**src/rtl/crypto0_block_decryptor.sv**
```systemverilog
// Receive-side crypto0 block decryptor: strips the low-half load mask, then
// undoes the XOR round chain by applying the rotated round keys in reverse.
module crypto0_block_decryptor #(
    parameter int ROUND_COUNT = 8
) (
    input  logic         clk,
    input  logic         rst,
    input  logic [127:0] ciphertext,
    input  logic [127:0] cipher_key,
    input  logic [63:0]  load_mask,
    input  logic         decrypt_start,
    output logic [127:0] plaintext,
    output logic         decrypt_done,
    output logic         busy
);

    localparam int CW = $clog2(ROUND_COUNT);
    localparam int START_ROT = (8 * (ROUND_COUNT - 2)) % 128;
    localparam logic [CW-1:0] LAST_CNT = CW'(ROUND_COUNT - 1);

    typedef enum logic {
        IDLE,
        RUN
    } phase_t;

    phase_t          phase;
    logic [127:0]    state;
    logic [127:0]    round_key;
    logic [CW-1:0]   round_cnt;
    logic [127:0]    start_key;

    // Last key the encryptor used; a zero rotation degenerates cleanly since
    // a 128-bit shift by 128 yields zero.
    assign start_key = (cipher_key << START_ROT) | (cipher_key >> (128 - START_ROT));

    always_ff @(posedge clk) begin
        if (rst) begin
            phase        <= IDLE;
            state        <= '0;
            round_key    <= '0;
            round_cnt    <= '0;
            busy         <= 1'b0;
            plaintext    <= '0;
            decrypt_done <= 1'b0;
        end else begin
            case (phase)
                IDLE: begin
                    decrypt_done <= 1'b0;
                    if (decrypt_start) begin
                        state     <= ciphertext ^ {64'h0, load_mask};
                        round_key <= start_key;
                        round_cnt <= '0;
                        busy      <= 1'b1;
                        phase     <= RUN;
                    end
                end
                RUN: begin
                    if (round_cnt != LAST_CNT) begin
                        state     <= state ^ round_key;
                        round_key <= {round_key[7:0], round_key[127:8]};
                        round_cnt <= round_cnt + CW'(1);
                    end else begin
                        plaintext    <= state;
                        decrypt_done <= 1'b1;
                        busy         <= 1'b0;
                        phase        <= IDLE;
                    end
                end
            endcase
        end
    end

endmodule

```
**config.mk**
```make
export PLATFORM = ihp-sg13g2
export DESIGN_NAME = crypto0_block_decryptor
export DESIGN_NICKNAME = d
export VERILOG_FILES = /design/src/rtl/crypto0_block_decryptor.sv
export SDC_FILE = /design/constraint.sdc
export NUM_CORES = 1
export LEC_CHECK = 0
export BUFFER_PORTS_ARGS = -buffer_cell sg13g2_buf_2
export CAP_MARGIN = 20
export CORE_ASPECT_RATIO = 1.25
export CORE_MARGIN = 35
export CORE_UTILIZATION = 61
export DETAILED_ROUTE_END_ITERATION = 8
export PLACE_DENSITY = 0.89
export REMOVE_ABC_BUFFERS = 1
export SLEW_MARGIN = 0
export SYNTH_ARGS = -nofsm -noshare
export SYNTH_HDL_FRONTEND = slang
export SYNTH_SLANG_ARGS = --single-unit
```
**constraint.sdc**
```tcl
create_clock -name clk -period 1.5 [get_ports clk]
set_input_delay 0.3 -clock clk [delete_from_list [all_inputs] [get_ports clk]]
set_output_delay 0.3 -clock clk [all_outputs]
set_load 0.1 [all_outputs]
```
# After elaboration in Yosys (flattened, before gate mapping)
# Index checks and enable logic that the tools add are counted.
# word_totals
output_inout_bits	130
wordCells	37
reg_bits	390
in_bits	323
# op_classes
n_reduce_logical	3
eq_ne	4
n_bitwise	5
mux	17
addsub	1
# op_table
cell	count
$mux W128	4
$pmux W128 S2	2
$or A128 B48 Y128	1
$xor A128 B128 Y128	1
$xor A128 B64 Y128	1
$mux W3	2
$pmux W1 S2	3
$pmux W3 S2	1
$reduce_and A2 Y1	3
$mux W1	5
$ne A2 B2 Y1 const B	2
$add A3 B1 Y3 const B	1
$ne A3 B3 Y1 const B	1
$ne A2 B1 Y1 const B	1
$not A1 Y1	2

# Logic depth before layout (Yosys ltp)
# Gate-level depths: netlist (run 1).
# depth
word_depth	3
depth_mapped	8
mapped_depth_nobuf	3

# Worst setup path after synthesis (run 1)
# OpenSTA, ideal clock, no wires.
# synth_path
path_type	register to register
startpoint	register round_cnt[1]
endpoint	register state[100]
required_ns	1.362
n_path_buf	5
path_stages_with_launch	9
synth_period_minus_slack_ns	1.032
arrival_time_ns	0.894
setup_slack_ns	0.468
setup_time_ns	0.138
cell_sequence	dfrbpq_1 > buf_8 > nand3_1 > buf_8 > and2_1 > buf_4 > buf_16 > buf_16 > a221oi_1
# synth_via
elab_chain_cells	3
# synth_lines
element	line	rtl
from (decl)	29	logic [CW-1:0] round_cnt;
from (signal assigned)	61	round_cnt <= round_cnt + CW'(1);
$ne A3 B3 Y1	58	if (round_cnt != LAST_CNT) begin
$ne A2 B1 Y1 (no source line)	--	
$reduce_and A2 Y1 (no source line)	--	
to (signal assigned)	50	state <= ciphertext ^ {64'h0, load_mask};
to (signal assigned)	59	state <= state ^ round_key;
to (decl)	27	logic [127:0] state;
# Every way passes these cells.
# A chain may end at the register's enable or synchronous reset.

# Worst setup path after layout (run 1)
# layout_path
startpoint	register phase
endpoint	register plaintext[34]
# layout_via
elab_chain_cells	1
# layout_lines
element	line	rtl
from (decl)	26	phase_t phase;
from (signal assigned)	38	phase <= IDLE;
from (signal assigned)	54	phase <= RUN;
from (signal assigned)	66	phase <= IDLE;
$reduce_and A2 Y1 (no source line)	--	
to (signal assigned)	63	plaintext <= state;
to (decl)	12	output logic [127:0] plaintext,
# Every way passes these cells.

==> results of run 1 <==
repair_timing:
item                                    in CTS  in global routing
resized for setup                            2                  2
pin swaps                                    0                  1
hold endpoints to repair                     0                  0
setup buffers                                0                  4
endpoints found under the setup margin       1                  5
how the worst min path moves through the flow:
stage	depth (start not counted)	endpoint	slack [ps]
2_1_floorplan	2	plaintext[0]	280
3_3_place_gp	2	plaintext[44]	280
3_5_place_dp	2	plaintext[122]	290
4_1_cts	3	state[73]	150
5_1_grt	3	state[73]	140
6_report	3	state[81]	180
area by class of cell:
cell class	count	share of cell area, %
clock buffers	65	5.65
tie cells	390	5.81
flip-flops and latches	390	39.2
multi-input cells	1624	33.1
repair buffers	861	15.9
clock inverters	1	0.0149
inverters	28	0.324
Yosys cell counts (2+ instances only):
library cell	n	area (sq um)
a221oi_1	128	1860
buf_1	40	290
mux2_1	102	1850
nand3_1	131	1190
xor2_1	64	929
nor4_1	26	283
inv_1	27	147
buf_4	48	697
buf_2	103	934
nor3_1	232	2100
nor2_1	107	777
buf_16	10	454
dfrbpq_1	390	19100
buf_8	27	637
nor2b_1	26	236
nand2_1	256	1860
nand2b_1	2	18.1
and2_1	128	1160
o21ai_1	157	1420
a21oi_1	258	2340
per-layer routing:
layer   up-vias  routed length (microns)
Metal3     1252                    49700
Metal2     9853                    52400
Metal4       13                     8290
Metal5        -                       51
Metal1    10100                        -
worst max-delay path: cells and delay by family, from the launching register on:
| family | cells | cell delay [ps] |
|---|---|---|
| flops | 1 | 220 |
| compound gates | 1 | 100 |
| simple gates | 2 | 340 |
| buf+inv | 5 | 630 |
power breakdown:
group / total (uW) / internal [uW] / switching, uW
logic: 2270 / 1030 / 1240
clock network: 8950 / 5820 / 3130
registers: 15200 / 14800 / 393
stage by stage:
stage | worst slack, ps | instance area, sq um | cells | hold slack (ps) | utilization, %
CTS | 28.4 | 48700 | 3355 | 148 | 78.7
detailed placement | -23.9 | 45900 | 3289 | 289 | 74.2
global placement | 170 | 45900 | 3287 | 281 | 74.2
global route | -3.43 | 48700 | 3359 | 143 | 78.8
finish | 79.5 | 48700 | 3359 | 175 | 78.8
floorplan | -12560 | 38200 | 2432 | 276 | -
registers in the layout (all words and copies together), names as in the netlist:
name,flops
plaintext,128
busy,1
round_key,128
round_cnt,3
state,128
phase,1
decrypt_done,1
cells by family (layout without fill, tap and decap cells):
| logic type | after synthesis | count (layout) | synth area share (%) |
|---|---|---|---|
| and+or+nand+nor | 913 | 913 | 20.0 |
| muxes | 102 | 102 | 4.82 |
| xor gates and xnor gates | 64 | 64 | 2.42 |
| AOI/OAI and AO/OA | 545 | 545 | 14.7 |
| buffers and inverters | 256 | 955 | 8.26 |
| DFF | 390 | 390 | 49.8 |
| other | 1 | 390 | 0.0189 |
==> results.toml, run 1 <==
[yosys]
netlist_instances = 2271
avgSynthCellArea_sq_um = 16.9
ys.warnings.count = 1
ys.flop_type = "dfrbpq_1"
syn_area_sq_um = 38400
ys_seq_area_share_pct = 49.8
synth.distinct_cells = 29
synth-seq-cells = 390

[critical_path]
crit_start = "phase"
reg2reg_depth = 8
r2r_end = "plaintext[34]"
r2r_start = "phase"
crit_end = "plaintext[34]"
crit_chain = "buf_1 -> and4_2 -> buf_2 -> buf_4 -> buf_2 -> buf_2 -> nand2_1 -> a21oi_1"
required_ps = 1710
start_kind = "flop"
cp.arrival_ps = 1630
cp_max_fo = 7
slowest_stage = "and4_2"
r2r_slack_ps = 80
slowest_delay_ps = 240
setup.worst_path.class = "reg -> reg"
path_common_cell = "buf_2"
endpoint_kind = "flop"

[layout]
fillers = 2433
layout-drive-gt1-share_pct = 18.9
most-common-layout-cells = "buf_2 (527), dfrbpq_1 (390), tiehi (390)"
multiInputGateArea_sq_um = 16100
nets = 3676
diodes = 0
area_growth_pct = 26.9
layout_commonest_cell = "buf_2"
regArea_sq_um = 19100

[global_route]
grt-ovfl-total = 0
use_metal4_pct = 1.01
track_usage_pct = 13.5
antenna_found_initial = 0
grt_max_degree = 9
grtUsagemetal2_pct = 32.7
gr-max-usage-layer = "Metal2"
grt_pass1_wl_mm = 160
grt_pass1_vias = 20700
use_metal3_pct = 21.5

[timing]
finClkSkew_ps = 8.85
finalSetupTns_ps = 0
grt_setup_unrepaired = "yes"
setup_viol = 0
drv_fanout = 0
slew_headroom_pct = 89.3
post-route-period-util_pct = 94.7
tightest_slew_ps = 269
hold_viol_final = 0
maxSlewViolCount = 0
period_needed_ps = 1420
fmax_mhz = 704

[floorplan]
die_area_sq_um = 103000
rows = 73
n_tap_cell = 0
die_h_microns = 350
pin_count = 453
core-area_sq_um = 61900
fp.dieW_microns = 294
start_util_pct = 62.1

[status]
status = "completed"

[placement]
gp_congestion = 0.601
hpwl_mm = 89.3
numPortBuffers = 452

[detailed_routing]
routed_wl_mm = 110
wl_per_cell_microns = 32.9
ant_nets = 0
drtPass1Iterations = 5
drt-initial-drc-count = 1753
route.detailed.drc = 0
drt-vias-per-instance = 6.33
num_vias = 21300

[clock_tree]
cts_root_buffer = "buf_8"
postCtsHoldBufs = 0
cts.clk_slew.worst_paths_ps = 30
cts_buffer_depth = 3
clock_latency_ps = 340
clock-sinks = 390
cts_tree = "built"
numCtsBuffers = 58
htreeDepth = 3

[min_path]
min_path_type = "in -> reg"
hold_start = "ciphertext[81]"

[power]
total_power_uw = 26400
vdd_drop_max_mv = 33.7
p_leak_uw = 1.18
p_per_area_nw_per_um2 = 543

[flow_run]
cap_violations = 0
Power figures use the tool's default switching activity.
==> run 2, diff against run 1 <==
--- a/config.mk
+++ b/config.mk
@@ -5,13 +5,14 @@
 export SDC_FILE = /design/constraint.sdc
 export NUM_CORES = 1
 export LEC_CHECK = 0
+export ABC_AREA = 1
 export BUFFER_PORTS_ARGS = -buffer_cell sg13g2_buf_2
 export CAP_MARGIN = 20
 export CORE_ASPECT_RATIO = 1.25
 export CORE_MARGIN = 35
 export CORE_UTILIZATION = 61
 export DETAILED_ROUTE_END_ITERATION = 8
-export PLACE_DENSITY = 0.89
+export PLACE_DENSITY = 0.87
 export REMOVE_ABC_BUFFERS = 1
 export SLEW_MARGIN = 0
 export SYNTH_ARGS = -nofsm -noshare
==> run 2 against run 1 <==
Against the previous run:
- worst hold slack better by 110 ps
- synthesized area is 3.3% higher
- wire length shrank 4.2%
- flip-flop and latch count unchanged
- clock power rose by 6.1%
- utilization decreased by 0.93 points
- synthesized cell count is 20% higher
- sequential share of layout area decreased by 0.73 points
- largest power group unchanged
==> results.toml, run 2 <==
[critical_path]
cp.depth = 10
start_kind = "flop"
critical-path-top-delay-family = "buffers and inverters"
endpoint_kind = "flop"
slowest_stage = "dfrbpq_2"
slowest_delay_ps = 250
r2r_slack_ps = 80
crit_buf_inv = 5
reg2reg_depth = 10
required_ps = 1670
path_common_cell = "nand2_1"
crit_chain = "buf_2 -> buf_8 -> buf_2 -> buf_1 -> nand2_1 -> inv_1 -> nand2_1 -> o21ai_1 -> nand2_1 -> nor2b_1"
cp.arrival_ps = 1580
cp_max_fo = 8
setup.worst_path.class = "reg -> reg"

[yosys]
synth_area_leader_cell = "dfrbpq_1"
synthTopCellsByCount = "nand2_1 (480), dfrbpq_1 (390), inv_1 (339), nor2_1 (250), a21oi_1 (247)"
syn_area_sq_um = 39700
synth.top_cell.area_share_pct = 48.2
ys_seq_area_share_pct = 48.2
yosysMostFrequentCell = "nand2_1"
synth-seq-cells = 390
ys.flop_type = "dfrbpq_1"
avgSynthCellArea_sq_um = 14.6
netlist_instances = 2720
ys.warnings.count = 1
synth.distinct_cells = 25
netlist_top_cells_area = "dfrbpq_1 (48%), nand2_1 (8.8%), a21oi_1 (5.6%)"

[floorplan]
start_util_pct = 62.2
pin_count = 453
die_h_microns = 355
n_tap_cell = 0
die_area_sq_um = 106000
rows = 74
fp.dieW_microns = 298
core-area_sq_um = 63800

[layout]
layout_commonest_cell = "buf_2"
diodes = 0
fin_cells = 3750
fillers = 2657
area_growth_pct = 25.2
nets = 4067
most-common-layout-cells = "buf_2 (494), nand2_1 (480), tiehi (390)"
layout-drive-gt1-share_pct = 17.8
top_regs = "plaintext: 128 flops, round_key: 128 flops, state: 128 flops"

[detailed_routing]
drt-vias-per-instance = 5.66
drt-initial-drc-count = 1416
wl_per_cell_microns = 28.2
drtPass1Iterations = 5
metal2_length_mm = 49.6
metal4_wirelength_mm = 4.14
num_vias = 21200
routed_wl_mm = 106
route.detailed.drc = 0
dr_wl_metal3_mm = 52.0
ant_nets = 0

[timing]
drv_fanout = 0
hold_viol_final = 0
maxSlewViolCount = 0
fmax_mhz = 705
slew_headroom_pct = 89.3
layout_setup_ws_ps = 82.2
post-route-period-util_pct = 94.5
period_needed_ps = 1420
grt_setup_unrepaired = "no"
finClkSkew_ps = 7.37
tightest_slew_ps = 269
setup_viol = 0

[global_route]
grt_pass1_wl_mm = 157
grt_max_degree = 9
grt_pass1_vias = 21700
antenna_found_initial = 0
track_usage_pct = 12.6
grt-ovfl-total = 0

[power]
total_power_uw = 28400
p_per_area_nw_per_um2 = 571
p_leak_uw = 1.23
vdd_drop_max_mv = 15.5

[placement]
dp_slack_ps = 47.3
hpwl_mm = 87.2
dp.cells = 3684
gp_congestion = 0.607
numPortBuffers = 452

[clock_tree]
cts_root_buffer = "buf_16"
cts_tree = "built"
clock_latency_ps = 280
cts_setup_buffers = 0
cts_buffer_depth = 3
cts.repair.resized = 0
cts.clk_slew.worst_paths_ps = 30
htreeDepth = 3
numCtsBuffers = 58
postCtsHoldBufs = 0
clock-sinks = 390

[min_path]
min_path_type = "reg -> reg"
hold_depth = 2

[flow_run]
cap_violations = 0

[status]
status = "completed"
[run 2: final cells by class]
cell class	count	area, sq um	share of cell area, %
repair buffers	754	6620	13.3
clock buffers	65	2950	5.94
flip-flops and latches	390	19100	38.5
tie cells	390	2830	5.70
inverters	342	1880	3.79
clock inverters	1	7.26	0.0146
multi-input cells	1808	16300	32.7
[run 2: path summary, 6_finish.rpt]
kind,endpoint,start
worst max-delay path,state[103],phase
worst min-delay path,plaintext[89],plaintext[89]
worst max register to register,state[103],phase
worst min register to register,plaintext[89],plaintext[89]
[run 2: worst min-delay path, delay by kind of cell, from the launching register on]
kind,cells,cell delay (ps)
AO/OA/AOI/OAI,1,50
buffers and inverters,1,30
flip-flops,1,170
[run 2: layer usage]
layer / part of all wire, % / global-route usage [%] / vias up
Metal4: 3.9 / 0.0475 / 13
Metal2: 47 / 28.7 / 9753
Metal3: 49 / 22.2 / 790
Metal1: - / - / 10700
Metal5: 0.088 / 0 / -
[run 2: kinds of logic (layout without fill, tap and decap cells)]
kind of cell / after synthesis / count (layout) / synth area share, %
xor+xnor: 64 / 64 / 2.34
simple gates: 1335 / 1335 / 29.0
compound gates: 409 / 409 / 9.64
buf+inv: 521 / 1162 / 10.8
other cells: 1 / 390 / 0.0183
flops: 390 / 390 / 48.2
[run 2: per-stage QoR]
step	utilization, %	setup TNS [ps]	area (sq um)	hold slack, ps
after detailed placement	73.2	0	46700	280
final	77.8	0	49600	283
after global placement	73.2	0	46700	274
after CTS	77.8	0	49600	241
after floorplan	-	-2874940	40100	262
after global routing	77.8	0	49600	246
[run 2: where the power goes]
part	switching (uW)	total (uW)	internal, uW
Combinational	2000	3400	1410
Sequential	334	15400	15100
Clock	3210	9500	6290
